File: config.mk
export PLATFORM = asap7
export DESIGN_NAME = aes_job_scheduler
export DESIGN_NICKNAME = d
export VERILOG_FILES = /design/src/rtl/aes_sched_pkg.sv /design/src/rtl/rr_arbiter2.sv /design/src/rtl/aes_job_scheduler.sv
export SDC_FILE = /design/constraint.sdc
export NUM_CORES = 1
export LEC_CHECK = 0
export ABC_AREA = 1
export BUFFER_PORTS_ARGS = -buffer_cell BUFx4_ASAP7_75t_R
export CAP_MARGIN = 25
export CORE_AREA = 2 2 33.6 33.8
export CORNER = WC
export CTS_BUF_LIST = BUFx8_ASAP7_75t_R
export DETAILED_ROUTE_END_ITERATION = 8
export DIE_AREA = 0 0 35.6 35.8
export HOLD_SLACK_MARGIN = 5.0
export SLEW_MARGIN = 30
export SYNTH_ARGS = -nofsm -noshare
export SYNTH_HDL_FRONTEND = slang
export SYNTH_SLANG_ARGS = --single-unit
export TNS_END_PERCENT = 50
File: constraint.sdc
# times in ps, capacitances in fF
create_clock -name clock -period 590 [get_ports clock]
set_input_delay 59 -clock clock [delete_from_list [all_inputs] [get_ports clock]]
set_output_delay 59 -clock clock [all_outputs]
set_load 1 [all_outputs]
File: src/rtl/aes_sched_pkg.sv
// Shared types and constants for the AES job scheduler.
// Optional key cache is enabled by defining AES_KEY_CACHE_EN.
package aes_sched_pkg;

   localparam int unsigned BLOCK_W = 128;
   localparam int unsigned WDOG_W  = 8;

   typedef logic [BLOCK_W-1:0] block_t;
   typedef logic [WDOG_W-1:0]  wdog_t;

   typedef enum logic [2:0] {
      StIdle,
      StKeyld,
      StStart,
      StBusy,
      StResp
   } sched_state_e;

   // Port index (0/1) to one-hot requester select.
   function automatic logic [1:0] port_onehot(input logic port);
      return port ? 2'b10 : 2'b01;
   endfunction

endpackage

File: src/rtl/rr_arbiter2.sv
// Two-way round-robin arbiter with a one-bit priority pointer.
module rr_arbiter2 (
   input  logic       clock,
   input  logic       reset,
   input  logic [1:0] req,
   input  logic       advance,
   output logic [1:0] grant
);

   logic ptr_q;

   always_comb begin
      grant = 2'b00;
      unique case (req)
         2'b01:   grant = 2'b01;
         2'b10:   grant = 2'b10;
         2'b11:   grant = ptr_q ? 2'b10 : 2'b01;
         default: grant = 2'b00;
      endcase
   end

   always_ff @(posedge clock) begin
      if (!reset) begin
         ptr_q <= 1'b0;
      end else if (advance && (grant != 2'b00)) begin
         // The winner yields priority to the other port.
         ptr_q <= grant[0];
      end
   end

endmodule

File: src/rtl/aes_job_scheduler.sv
// Shares one AES core between two requesters: round-robin grant, key load/start sequencing,
// watchdog abort and result return. Define AES_KEY_CACHE_EN to skip reloading a repeated key.
module aes_job_scheduler
   import aes_sched_pkg::*;
#(
   parameter int unsigned TIMEOUT = 64
) (
   input  logic         clock,
   input  logic         reset,
   input  logic         io_req0_valid,
   output logic         io_req0_ready,
   input  logic [127:0] io_req0_key,
   input  logic [127:0] io_req0_data,
   input  logic         io_req0_decrypt,
   input  logic         io_req1_valid,
   output logic         io_req1_ready,
   input  logic [127:0] io_req1_key,
   input  logic [127:0] io_req1_data,
   input  logic         io_req1_decrypt,
   output logic         io_rsp0_valid,
   input  logic         io_rsp0_ready,
   output logic         io_rsp1_valid,
   input  logic         io_rsp1_ready,
   output logic [127:0] io_rsp_data,
   output logic         io_rsp_err,
   output logic [127:0] io_core_key,
   output logic [127:0] io_core_data,
   output logic         io_core_decrypt,
   output logic         io_core_key_load,
   output logic         io_core_start,
   output logic         io_core_abort,
   input  logic         io_core_done,
   input  logic [127:0] io_core_result
);

   localparam wdog_t TimeoutLim = WDOG_W'(TIMEOUT);

   sched_state_e state_q;
   logic         owner_q;
   block_t       key_q, data_q, rsp_data_q;
   logic         decrypt_q;
   logic         key_load_q, start_q, abort_q;
   logic [1:0]   rsp_valid_q;
   logic         rsp_err_q;
   wdog_t        wdog_q;

   logic [1:0]   req;
   logic [1:0]   grant;
   logic         is_idle;
   logic         advance;
   logic         sel_port;
   block_t       sel_key, sel_data;
   logic         sel_decrypt;
   logic         cache_hit;
   wdog_t        wdog_inc;
   logic         done_evt;
   logic         timeout_evt;
   logic         rsp_fire;

   assign req     = {io_req1_valid, io_req0_valid};
   assign is_idle = (state_q == StIdle);
   assign advance = is_idle && (req != 2'b00);

   rr_arbiter2 u_arb (
      .clock   (clock),
      .reset   (reset),
      .req     (req),
      .advance (advance),
      .grant   (grant)
   );

   // Ready is a pure IDLE-state acknowledge; suppressed while reset is held.
   assign io_req0_ready = reset && is_idle && grant[0];
   assign io_req1_ready = reset && is_idle && grant[1];

   assign sel_port    = grant[1];
   assign sel_key     = sel_port ? io_req1_key     : io_req0_key;
   assign sel_data    = sel_port ? io_req1_data    : io_req0_data;
   assign sel_decrypt = sel_port ? io_req1_decrypt : io_req0_decrypt;

   assign wdog_inc    = wdog_q + WDOG_W'(1);
   assign done_evt    = (state_q == StBusy) && io_core_done;
   // Done in the same cycle as expiry takes priority over the abort.
   assign timeout_evt = (state_q == StBusy) && !io_core_done && (wdog_inc == TimeoutLim);
   assign rsp_fire    = (rsp_valid_q & {io_rsp1_ready, io_rsp0_ready}) != 2'b00;

`ifdef AES_KEY_CACHE_EN
   block_t cache_key_q;
   logic   cache_valid_q;

   always_ff @(posedge clock) begin
      if (!reset) begin
         cache_key_q   <= '0;
         cache_valid_q <= 1'b0;
      end else if (timeout_evt) begin
         cache_valid_q <= 1'b0;
      end else if (state_q == StKeyld) begin
         cache_key_q   <= key_q;
         cache_valid_q <= 1'b1;
      end
   end

   assign cache_hit = cache_valid_q && (cache_key_q == sel_key);
`else
   assign cache_hit = 1'b0;
`endif

   always_ff @(posedge clock) begin
      if (!reset) begin
         state_q     <= StIdle;
         owner_q     <= 1'b0;
         key_q       <= '0;
         data_q      <= '0;
         decrypt_q   <= 1'b0;
         key_load_q  <= 1'b0;
         start_q     <= 1'b0;
         abort_q     <= 1'b0;
         rsp_valid_q <= 2'b00;
         rsp_data_q  <= '0;
         rsp_err_q   <= 1'b0;
         wdog_q      <= '0;
      end else begin
         key_load_q <= 1'b0;
         start_q    <= 1'b0;
         abort_q    <= 1'b0;
         unique case (state_q)
            StIdle: begin
               if (req != 2'b00) begin
                  owner_q   <= sel_port;
                  key_q     <= sel_key;
                  data_q    <= sel_data;
                  decrypt_q <= sel_decrypt;
                  if (cache_hit) begin
                     start_q <= 1'b1;
                     state_q <= StStart;
                  end else begin
                     key_load_q <= 1'b1;
                     state_q    <= StKeyld;
                  end
               end
            end
            StKeyld: begin
               start_q <= 1'b1;
               state_q <= StStart;
            end
            StStart: begin
               wdog_q  <= '0;
               state_q <= StBusy;
            end
            StBusy: begin
               wdog_q <= wdog_inc;
               if (done_evt) begin
                  rsp_data_q  <= io_core_result;
                  rsp_err_q   <= 1'b0;
                  rsp_valid_q <= port_onehot(owner_q);
                  state_q     <= StResp;
               end else if (timeout_evt) begin
                  abort_q     <= 1'b1;
                  rsp_data_q  <= '0;
                  rsp_err_q   <= 1'b1;
                  rsp_valid_q <= port_onehot(owner_q);
                  state_q     <= StResp;
               end
            end
            StResp: begin
               if (rsp_fire) begin
                  rsp_valid_q <= 2'b00;
                  state_q     <= StIdle;
               end
            end
            default: state_q <= StIdle;
         endcase
      end
   end

   assign io_rsp0_valid    = rsp_valid_q[0];
   assign io_rsp1_valid    = rsp_valid_q[1];
   assign io_rsp_data      = rsp_data_q;
   assign io_rsp_err       = rsp_err_q;
   assign io_core_key      = key_q;
   assign io_core_data     = data_q;
   assign io_core_decrypt  = decrypt_q;
   assign io_core_key_load = key_load_q;
   assign io_core_start    = start_q;
   assign io_core_abort    = abort_q;

endmodule

==> run summary, run 1 <==
Placed Instance Area: 412 sq um
Critical path peak fanout: 5
Post-route ant nets: 0
Total CTS buffers: 53
Worst hold path type: in2reg
Post-route design area: 484 sq um
Status: finished clean
Relative slew slack: 35.1%
Post_cts resized: 0
Hold Crit Endpoint: io_core_data[65]$_SDFFE_PN0P_
Final hold violation count: 0
Global placer's final weighted congestion: 0.608
CP arrival: 480 ps
Clock root buffer: BUFx8
Multi-input gate area: 132 sq um
# setup viols final: 0
Nets@finish: 5171
Post-synthesis sequential area ratio: 38.4%
Mapped Cells: 2751
Number of global-route vias before repair: 28008
Vias/cell: 6.20
FF/Latch Area: 118 sq um
Leakage power total: 6400 nW
Die W: 35.6 um
CP cell instances: AND2x2 > NAND2x1 > INVx1 > NAND2x1 > NOR2x1 > BUFx4
FMAX: 1.85 GHz
Num ports: 1042
Max stage delay cell, worst path: DFFHQNx1
Clock Skew: 12.0 ps
Wl on M2: 4.30 mm
DRC Markers: 0
Post-synth cell types: 30
Overall Power: 2.11 mW
Hold Crit Start: io_req1_data[65]
Synthesized area: 307 sq um
Reg2Reg Capture Point: io_core_key[46]$_SDFFE_PN0P_
Critical Path RT: 531 ps
Syn. warnings: 1
CP dominant cell by count: NAND2x1
Longest Clk Path Bufs: 3
Crit end category: output pin
Ant. Diodes: 0
First-pass GRT wire length: 18.0 mm
Synth Net Count: 3400
Startpoint types: flop
Worst R2R Start: state_q[0]$_SDFFE_PN0P_
Pre-Repair DR Iteration Count: 4
Grt ovf: 0
Core Area: 996 sq um
Row count: 117
CP top delay family: simple AND/OR/NAND/NOR gates
Slew Limit Fails: 0
H-tree levels: 2
Synthesis-to-finish area growth: 58.0%
Crit path kind: reg2out
RSZ-0062 raised after global routing: false
Via Count: 30067
Avg Cell Area, Syn: 0.111 sq um
Share of cells above drive strength 1: 43.8%
GRT Total Usage: 11.7%
Final WL: 12.9 mm
Clock sinks: 404
Reg clk slew, reported paths: 22 ps
Full die area: 1270 sq um
Fill count: 5282
Final worst slack: 50.5 ps
VDD IR max: 0.00182 V
Worst Tran Pin Value: 208 ps
Worst slack at placement: 107 ps
Pwr dens: 4360 nW/um^2
Routed length per placed instance: 2.66 um
R2R cell count: 8
Period utilization: 91.4%
Clk Latency, worst-skew pair: 137 ps
Reg2reg setup slack: 75 ps
Drt initial violations: 436
Register bit count reported by yosys: 404
M4 WL: 1.96 mm
CP Buf/Inv Count: 2
Max_cap viols: 0
Hold depth: 5
CTS Hold Bufs: 807
Wire length on M3: 5.36 mm
Starting Density: 30.8%
Final Core Density: 48.6%
Port bufs: 1041
Post-CTS Setup Bufs: 0
Die Y: 35.8 um
Sum Neg Setup Slack: 0 ps
CTS tree: done
Largest net degree at the start of global routing: 84
Largest stage delay, worst path: 104 ps
DP HPWL: 10.2 mm
Fin crit period: 539 ps
synthesized netlist by cell type:
| cell type | n | share of area, % |
|---|---|---|
| INVx1 | 922 | 13 |
| DFFHQNx1 | 404 | 38 |
| AOI21x1 | 391 | 15 |
| NAND2x1 | 269 | 7.7 |
| AO21x1 | 262 | 7.5 |
| AO22x1 | 258 | 11 |
| BUFx2 | 144 | 3.4 |
| BUFx3 | 29 | 0.83 |
| NOR2x1 | 14 | 0.40 |
| BUFx12f | 10 | 0.86 |
| AND3x1 | 9 | 0.26 |
| NAND3x1 | 5 | 0.26 |
| AND2x2 | 4 | 0.11 |
| OA21x2 | 4 | 0.13 |
| OAI21x1 | 4 | 0.15 |
| NOR2x2 | 3 | 0.14 |
| OA211x2 | 3 | 0.11 |
| AOI211x1 | 2 | 0.11 |
| BUFx6f | 2 | 0.095 |
| INVx2 | 2 | 0.038 |
| AND2x4 | 1 | 0.048 |
| AND3x4 | 1 | 0.067 |
| AND4x1 | 1 | 0.033 |
| AO21x2 | 1 | 0.033 |
| AOI22x1 | 1 | 0.048 |
| BUFx10 | 1 | 0.067 |
| BUFx4f | 1 | 0.038 |
| INVx3 | 1 | 0.024 |
| OA22x2 | 1 | 0.048 |
| OR3x1 | 1 | 0.029 |
cells in the final DEF, fill, tap and decap left out, drive strengths merged:
master	n
BUF	1967
INV	951
DFFHQN	404
AOI21	391
NAND2	269
AO21	263
AO22	258
NOR2	17
AND3	10
NAND3	5
AND2	5
OAI21	4
OA21	4
OA211	3
AOI211	2
AOI22	1
AND4	1
OR3	1
OA22	1
CKINVDC	1
tightest hold or removal path, cell delays in order:
cell and delay, ps:
BUFx4 34, INVx1 11, AO22x1 28, BUFx2 25, AOI21x1 12
per-layer routing:
layer  up-vias  part of all wire [%]  GRT usage (%)
M7           -                     0              0
M6           2                     0              0
M5          10                    10           6.22
M4         724                    15           7.92
M3        2062                    42           21.0
M2       15342                    33           22.9
M1       11927                     -              -
cell type report:
class / instances / area share (%)
Inverter: 925 / 8.41
Tap cell: 293 / 1.76
Sequential cell: 404 / 24.3
Clock inverter: 27 / 0.349
Clock buffer: 64 / 2.31
Multi-Input combinational cell: 1235 / 27.3
Timing Repair Buffer: 1903 / 35.6
per-stage QoR:
step           std cells  hold slack, ps
3_3_place_gp        3942            89.9
2_1_floorplan       2751            73.8
6_report            4851            14.8
5_1_grt             4851            5.16
3_5_place_dp        3946            89.8
4_1_cts             4844            5.04
worst max-delay path by stage:
stage / cells past startpoint / to / from
2_1_floorplan: 8 / io_core_data[0]$_SDFFE_PN0P_ / state_q[0]$_SDFFE_PN0P_
3_3_place_gp: 7 / io_core_key[100]$_SDFFE_PN0P_ / state_q[0]$_SDFFE_PN0P_
3_5_place_dp: 7 / io_core_key[100]$_SDFFE_PN0P_ / state_q[0]$_SDFFE_PN0P_
4_1_cts: 6 / io_req0_ready / state_q[0]$_SDFFE_PN0P_
5_1_grt: 6 / io_req0_ready / state_q[0]$_SDFFE_PN0P_
6_report: 6 / io_req0_ready / state_q[0]$_SDFFE_PN0P_
logic make-up (layout without fill, tap and decap cells):
kind of cell,after synthesis,after routing,synth area share [%]
flops,404,404,38.4
compound gates,927,927,34.0
buf+inv,1112,2919,18.5
simple gates,308,308,9.03
sequential cells by signal (all words and copies together) (netlist names):
register,cells
io_core_key_load,1
io_core_key,128
io_core_start,1
u_arb.ptr_q,1
rsp_valid_q,2
io_core_abort,1
wdog_q,8
owner_q,1
io_rsp_data,128
io_core_decrypt,1
io_core_data,128
io_rsp_err,1
state_q,3
power breakdown:
group	total, mW	internal [mW]	switching [mW]
clock	0.541	0.295	0.246
sequential	0.813	0.770	0.0416
combinational	0.757	0.409	0.343
total	2.11	1.47	0.631
(Power assumes the default switching activity.)
==> run 2: changes to the inputs <==
--- a/config.mk
+++ b/config.mk
@@ -5,14 +5,13 @@
 export SDC_FILE = /design/constraint.sdc
 export NUM_CORES = 1
 export LEC_CHECK = 0
-export ABC_AREA = 1
 export BUFFER_PORTS_ARGS = -buffer_cell BUFx4_ASAP7_75t_R
 export CAP_MARGIN = 25
-export CORE_AREA = 2 2 33.6 33.8
+export CORE_AREA = 2 2 33.8 34
 export CORNER = WC
 export CTS_BUF_LIST = BUFx8_ASAP7_75t_R
 export DETAILED_ROUTE_END_ITERATION = 8
-export DIE_AREA = 0 0 35.6 35.8
+export DIE_AREA = 0 0 35.8 36
 export HOLD_SLACK_MARGIN = 5.0
 export SLEW_MARGIN = 30
 export SYNTH_ARGS = -nofsm -noshare
==> run 2 against run 1 <==
Compared with the run above:
- first-iteration DRC count rose by 59%
- clock skew fell by 4.2 ps
- power fell by 4.9%
- sequential share of layout area rose by 4.6 points
- largest cell class unchanged
==> run summary, run 2 <==
VDD IR max: 0.00191 V (was 0.00182 V)
Via Count: 25205 (was 30067)
Critical Path RT: 712 ps (was 531 ps)
Worst Tran Pin Value: 210 ps (was 208 ps)
Register bit count reported by yosys: 404 (unchanged)
R2R cell count: 6 (was 8)
First-pass GRT wire length: 16.1 mm (was 18.0 mm)
Starting Density: 29.2% (was 30.8%)
CP Buf/Inv Count: 1 (was 2)
Period utilization: 90.9% (was 91.4%)
Clock Skew: 7.81 ps (was 12.0 ps)
Top_reg_cell synth: DFFHQNx1 (unchanged)
Post-synthesis sequential area ratio: 40.2% (was 38.4%)
Largest net degree at the start of global routing: 98 (was 84)
Final WL: 11.9 mm (was 12.9 mm)
Reg2Reg Capture Point: io_rsp_data[35]$_SDFFE_PN0P_ (was io_core_key[46]$_SDFFE_PN0P_)
Crit end category: flop (was output pin)
M4 WL: 1.98 mm (was 1.96 mm)
CTS tree: done (unchanged)
Instance count on the critical path: 6 (unchanged)
Compound-Gate Fraction of Synth Area: 29.4% (was 34.0%)
Wire length on M3: 4.61 mm (was 5.36 mm)
Largest family of logic cells by synthesized area: compound AO/OA/AOI/OAI gates (unchanged)
Final worst slack: 53.8 ps (was 50.5 ps)
Relative slew slack: 34.5% (was 35.1%)
Clk Latency, worst-skew pair: 130 ps (was 137 ps)
RSZ-0062 raised after global routing: false (unchanged)
Top-area cell type share of the netlist area: 40.2% (was 38.4%)
Simple-gate share of the synthesized area: 12.7% (was 9.03%)
Reg2reg setup slack: 54 ps (was 75 ps)
Fin crit period: 536 ps (was 539 ps)
Startpoint types: flop (unchanged)
Status: finished clean (unchanged)
Ant. Diodes: 0 (unchanged)
Row count: 117 (unchanged)
Slew Limit Fails: 0 (unchanged)
Critical path peak fanout: 36 (was 5)
Synth area leaders: DFFHQNx1 40%, OA22x2 13%, BUFx2 11%, OA211x2 10%, NAND2x1 7.7% (was DFFHQNx1 38%, AOI21x1 15%, INVx1 13%, AO22x1 11%, NAND2x1 7.7%)
Pre-Repair DR Iteration Count: 6 (was 4)
Post-synth top cells: 448 x BUFx2, 404 x DFFHQNx1, 404 x INVx1 (was 922 x INVx1, 404 x DFFHQNx1, 391 x AOI21x1)
Num ports: 1042 (unchanged)
Full die area: 1290 sq um (was 1270 sq um)
Most common cell after layout, fill and taps aside: BUFx4 (unchanged)
Clock root buffer: BUFx8 (unchanged)
DP HPWL: 9.59 mm (was 10.2 mm)
Synthesis-to-finish area growth: 39.4% (was 58.0%)
Worst hold path type: in2reg (unchanged)
Reg clk slew, reported paths: 23 ps (was 22 ps)
Routed length per placed instance: 3.32 um (was 2.66 um)
Most frequent cells in the layout: 1040 x BUFx4, 418 x INVx1, 403 x DFFHQNx1 (was 1041 x BUFx4, 942 x INVx1, 821 x BUFx2)
Grt ovf: 0 (unchanged)
Post-route ant nets: 0 (unchanged)
Die W: 35.8 um (was 35.6 um)
Worst R2R Start: wdog_q[1]$_SDFFE_PN0P_ (was state_q[0]$_SDFFE_PN0P_)
Wl on M2: 3.92 mm (was 4.30 mm)
Die Y: 36 um (was 35.8 um)
Final hold violation count: 0 (unchanged)
Worst slack at placement: 63.4 ps (was 107 ps)
Share of cells above drive strength 1: 62.2% (was 43.8%)
Largest stage delay, worst path: 103 ps (was 104 ps)
CP arrival: 659 ps (was 480 ps)
Longest Clk Path Bufs: 3 (unchanged)
Area leader, netlist: DFFHQNx1 (unchanged)
Nets@finish: 3916 (was 5171)
Crit path launch: wdog_q[1]$_SDFFE_PN0P_ (was state_q[0]$_SDFFE_PN0P_)
Total CTS buffers: 53 (unchanged)
Clock sinks: 404 (unchanged)
Xor and xnor fraction of the mapped netlist area: 0.0548% (was 0%)
Pwr dens: 4920 nW/um^2 (was 4360 nW/um^2)
# setup viols final: 0 (unchanged)
Max_cap viols: 0 (unchanged)
Port bufs: 1041 (unchanged)
Post-synth cell types: 27 (was 30)
H-tree levels: 2 (unchanged)
CP top delay family: simple AND/OR/NAND/NOR gates (unchanged)
Sum Neg Setup Slack: 0 ps (unchanged)
Synthesized area: 293 sq um (was 307 sq um)
Worst setup path endpoint: io_rsp_data[35]$_SDFFE_PN0P_ (was io_req0_ready)
Post-synthesis adder-cell area fraction: 0% (unchanged)
DRC Markers: 0 (unchanged)
Number of global-route vias before repair: 22682 (was 28008)
Drt initial violations: 692 (was 436)
Mapped Cells: 2367 (was 2751)
Avg Cell Area, Syn: 0.124 sq um (was 0.111 sq um)
Leakage power total: 5710 nW (was 6400 nW)
Max stage delay cell, worst path: DFFHQNx1 (unchanged)
Vias/cell: 7.01 (was 6.20)
Synth Net Count: 3016 (was 3400)
FMAX: 1.87 GHz (was 1.85 GHz)
Global placer's final weighted congestion: 0.622 (was 0.608)
GRT Total Usage: 10.5% (was 11.7%)
Core Area: 1000 sq um (was 996 sq um)
Syn. warnings: 1 (unchanged)
Top-count cell post-synth: BUFx2 (was INVx1)
Synth async-reset ratio: 0% (unchanged)
CP cell instances: OR4x1 > OR5x1 > AO21x2 > BUFx6f > AO32x1 > AND2x2 (was AND2x2 > NAND2x1 > INVx1 > NAND2x1 > NOR2x1 > BUFx4)
Crit path kind: reg2reg (was reg2out)
## run 2: cell types whose count changed in the layout (fill, tap and decap cells not counted), moves of 258 or more
| cell | change |
|---|---|
| AO21x1 | -258 |
| INVx1 | -524 |
| AOI21x1 | -388 |
| AO22x1 | -258 |
| BUFx2 | -591 |
## run 2: kinds of logic after synthesis
kind of cell	Yosys count
buffers and inverters	865
DFF	404
and+or+nand+nor	424
xor gates and xnor gates	1
AOI/OAI and AO/OA	673
## run 2: worst min-delay path by stage
stage                                 startpoint                      endpoint  slack [ps]  depth (start not counted)
after floorplan           wdog_q[3]$_SDFFE_PN0P_        wdog_q[3]$_SDFFE_PN0P_          82                          1
after global placement    wdog_q[3]$_SDFFE_PN0P_        wdog_q[3]$_SDFFE_PN0P_          86                          1
after detailed placement  wdog_q[3]$_SDFFE_PN0P_        wdog_q[3]$_SDFFE_PN0P_          87                          1
after CTS                         io_req1_key[3]   io_core_key[3]$_SDFFE_PN0P_           5                          3
after global routing             io_req1_key[15]  io_core_key[15]$_SDFFE_PN0P_           5                          3
final                             io_req1_key[4]   io_core_key[4]$_SDFFE_PN0P_          17                          3
## run 2: power breakdown
part           internal (mW)  leakage, nW  switching [mW]
Clock                  0.305          233           0.237
Combinational          0.379         4380           0.266
Sequential             0.765         1100          0.0498
## run 2: area by class of cell
cell class                 count  area (sq um)
fill                        5013           593
timing repair buffer        1306           128
multi-input combinational   1098           123
sequential                   404           118
inverter                     404          17.7
clock buffer                  67          11.7
tap                          293          8.54
clock inverter                22          1.15
## run 2: timing repair
item,4_1_cts,5_1_grt
hold endpoints to repair,138,46
gates resized for setup,1,0
hold buffers,141,65
endpoints found under the setup margin,1,1
setup buffers,0,3
## run 2: stage by stage
| stage | cell area, sq um | utilization, % | std cells | power (mW) | hold WS (ps) |
|---|---|---|---|---|---|
| 6_report | 408 | 40.7 | 3594 | 2.01 | 17.0 |
| 4_1_cts | 403 | 40.2 | 3524 | 2.02 | 5.01 |
| 5_1_grt | 408 | 40.7 | 3594 | 2.08 | 5.06 |
| 3_3_place_gp | 379 | 37.9 | 3292 | 1.47 | 86.0 |
| 3_5_place_dp | 379 | 37.9 | 3294 | 1.47 | 87.3 |
| 2_1_floorplan | 293 | - | 2367 | 1.25 | 82.1 |
## run 2: routing by layer
layer	vias to the layer above	global-route usage (%)	share of wire [%]
M2	12916	19.8	33
M7	-	0	0
M1	9547	-	-
M4	737	8.69	17
M5	8	7.56	12
M6	0	0	0
M3	1997	17.0	39
## run 2: worst register-to-register path, delay by kind of cell (launching register included)
family | cells | stage delay [ps]
buffers and inverters | 1 | 62
AND/OR/NAND/NOR | 3 | 216
flip-flops | 1 | 103
AO/OA/AOI/OAI | 2 | 148
==> run 3: changes to the inputs <==
--- a/config.mk
+++ b/config.mk
@@ -5,13 +5,14 @@
 export SDC_FILE = /design/constraint.sdc
 export NUM_CORES = 1
 export LEC_CHECK = 0
+export ABC_AREA = 1
 export BUFFER_PORTS_ARGS = -buffer_cell BUFx4_ASAP7_75t_R
 export CAP_MARGIN = 25
-export CORE_AREA = 2 2 33.8 34
+export CORE_AREA = 2 2 33.9 34.1
 export CORNER = WC
 export CTS_BUF_LIST = BUFx8_ASAP7_75t_R
 export DETAILED_ROUTE_END_ITERATION = 8
-export DIE_AREA = 0 0 35.8 36
+export DIE_AREA = 0 0 35.9 36.1
 export HOLD_SLACK_MARGIN = 5.0
 export SLEW_MARGIN = 30
 export SYNTH_ARGS = -nofsm -noshare
==> run 3 against run 2 <==
Compared with the run above:
- clock power hardly changed
- first-iteration DRC count is 34% lower
- worst setup slack better by 7.8 ps
- via count is 19% higher
- power is 4.3% higher
- critical endpoint is now io_req0_ready
- largest power group unchanged
==> run summary, run 3 (synthesis gave the netlist of run 1 again) <==
Grt ovf: 0 (unchanged)
Wl on M2: 4.10 mm (was 3.92 mm)
Reg clk slew, reported paths: 21 ps (was 23 ps)
Largest net degree at the start of global routing: 107 (was 98)
Fin crit period: 528 ps (was 536 ps)
Worst Tran Pin Value: 217 ps (was 210 ps)
H-tree levels: 2 (unchanged)
Nets@finish: 5141 (was 3916)
Max stage delay cell, worst path: DFFHQNx1 (unchanged)
Clock root buffer: BUFx8 (unchanged)
M4 WL: 2.06 mm (was 1.98 mm)
Final hold violation count: 0 (unchanged)
Clock Skew: 9.79 ps (was 7.81 ps)
CP cell instances: AND2x2 > NAND2x1 > INVx1 > NAND2x1 > NOR2x1 > BUFx4 (was OR4x1 > OR5x1 > AO21x2 > BUFx6f > AO32x1 > AND2x2)
Global placer's final weighted congestion: 0.598 (was 0.622)
Most frequent cells in the layout: 1041 x BUFx4, 941 x INVx1, 793 x BUFx2 (was 1040 x BUFx4, 418 x INVx1, 403 x DFFHQNx1)
Most common cell after layout, fill and taps aside: BUFx4 (unchanged)
Core Area: 1010 sq um (was 1000 sq um)
Row count: 118 (was 117)
Crit path kind: reg2out (was reg2reg)
Full die area: 1300 sq um (was 1290 sq um)
Slew Limit Fails: 0 (unchanged)
DP HPWL: 10.0 mm (was 9.59 mm)
Largest stage delay, worst path: 104 ps (was 103 ps)
Starting Density: 30.3% (was 29.2%)
VDD IR max: 0.00213 V (was 0.00191 V)
Vias/cell: 6.20 (was 7.01)
Wire length on M3: 5.27 mm (was 4.61 mm)
Share of cells above drive strength 1: 43.5% (was 62.2%)
Die Y: 36.1 um (was 36 um)
Total CTS buffers: 53 (unchanged)
Drt initial violations: 460 (was 692)
First-pass GRT wire length: 17.7 mm (was 16.1 mm)
RSZ-0062 raised after global routing: false (unchanged)
Leakage power total: 6320 nW (was 5710 nW)
CP dominant cell by count: NAND2x1
Max_cap viols: 0 (unchanged)
Fin Hold WS: 13.8 ps (was 17.0 ps)
Startpoint types: flop (unchanged)
# setup viols final: 0 (unchanged)
Post_cts resized: 0 (was 1)
Sum Neg Setup Slack: 0 ps (unchanged)
Port bufs: 1041 (unchanged)
Critical Path RT: 531 ps (was 712 ps)
Clock sinks: 404 (unchanged)
Period utilization: 89.6% (was 90.9%)
Synthesis-to-finish area growth: 56.9% (was 39.4%)
Number of global-route vias before repair: 28330 (was 22682)
Die W: 35.9 um (was 35.8 um)
Relative slew slack: 32.1% (was 34.5%)
Critical path peak fanout: 5 (was 36)
Longest Clk Path Bufs: 3 (unchanged)
Ant. Diodes: 0 (unchanged)
Post-route ant nets: 0 (unchanged)
Pwr dens: 4350 nW/um^2 (was 4920 nW/um^2)
CP arrival: 469 ps (was 659 ps)
GRT Total Usage: 11.3% (was 10.5%)
Routed length per placed instance: 2.63 um (was 3.32 um)
Worst hold path type: in2reg (unchanged)
Clk Latency, worst-skew pair: 132 ps (was 130 ps)
CTS tree: done (unchanged)
FMAX: 1.89 GHz (was 1.87 GHz)
Placed Instance Area: 411 sq um (was 379 sq um)
Via Count: 29919 (was 25205)
Post-route design area: 481 sq um (was 408 sq um)
Crit end category: output pin (was flop)
Final WL: 12.7 mm (was 11.9 mm)
Status: finished clean (unchanged)
Post-CTS Setup Bufs: 0 (unchanged)
Pre-Repair DR Iteration Count: 4 (was 6)
DRC Markers: 0 (unchanged)
Num ports: 1042 (unchanged)
-- run 3: cell count changes in the layout (fill, tap and decap cells not counted), sizes merged, moves of 258 or more --
cell / change
AO22: +258
BUF: +566
AO21: +259
AOI21: +388
INV: +527
-- run 3: area by class of cell --
class / instances / area (sq um)
Clock buffer: 66 / 11.5
Clock inverter: 28 / 1.44
Fill cell: 5381 / 532
Inverter: 925 / 40.7
Multi-Input combinational cell: 1235 / 132
Sequential cell: 404 / 118
Tap cell: 296 / 8.63
Timing Repair Buffer: 1873 / 169
-- run 3: worst paths after layout --
| path | to | slack (ps) | depth (start not counted) | startpoint |
|---|---|---|---|---|
| worst max-delay path | io_req0_ready | 62 | 6 | state_q[0]$_SDFFE_PN0P_ |
| worst min-delay path | io_core_data[64]$_SDFFE_PN0P_ | 14 | 4 | io_req0_data[64] |
| worst max register to register | io_core_data[75]$_SDFFE_PN0P_ | 92 | 7 | state_q[0]$_SDFFE_PN0P_ |
| worst min register to register | io_rsp_err$_SDFFE_PN0P_ | 94 | 1 | io_rsp_err$_SDFFE_PN0P_ |
-- run 3: report_power, final --
group          leakage [nW]  total [mW]  switching (mW)  internal (mW)
combinational          4990       0.738           0.338          0.396
sequential             1100       0.813          0.0413          0.770
clock                   233       0.544           0.241          0.303
total                  6320        2.09           0.620           1.47
-- run 3: repair_timing --
item                                   in CTS  in global routing
endpoints found under the hold margin     385                  3
hold buffers                              778                  3
setup endpoints to repair                   0                  0
-- run 3: worst max-delay path: cells and delay by family, from the launching register on --
| family | cells | cell delay [ps] |
|---|---|---|
| DFF | 1 | 104 |
| and+or+nand+nor | 4 | 143 |
| buffers and inverters | 2 | 91 |
-- run 3: layer usage --
layer  vias up  global-route usage [%]  part of all wire, %
M1       11870                       -                    -
M7           -                  0.0683                0.071
M6           2                       0                    0
M5           6                    6.23                  9.8
M4         720                    8.21                   16
M3        2047                    20.3                   42
M2       15274                    21.3                   32
-- run 3: through the flow --
stage                     power [mW]  utilization (%)  instances  setup WS, ps
after global placement          1.48             40.5       3950           111
after global routing            2.17             47.5       4827          28.9
after detailed placement        1.48             40.5       3950           105
final                           2.09             47.5       4827          61.6
after CTS                       2.11             47.4       4822          46.3
after floorplan                 1.19                -       2751           199
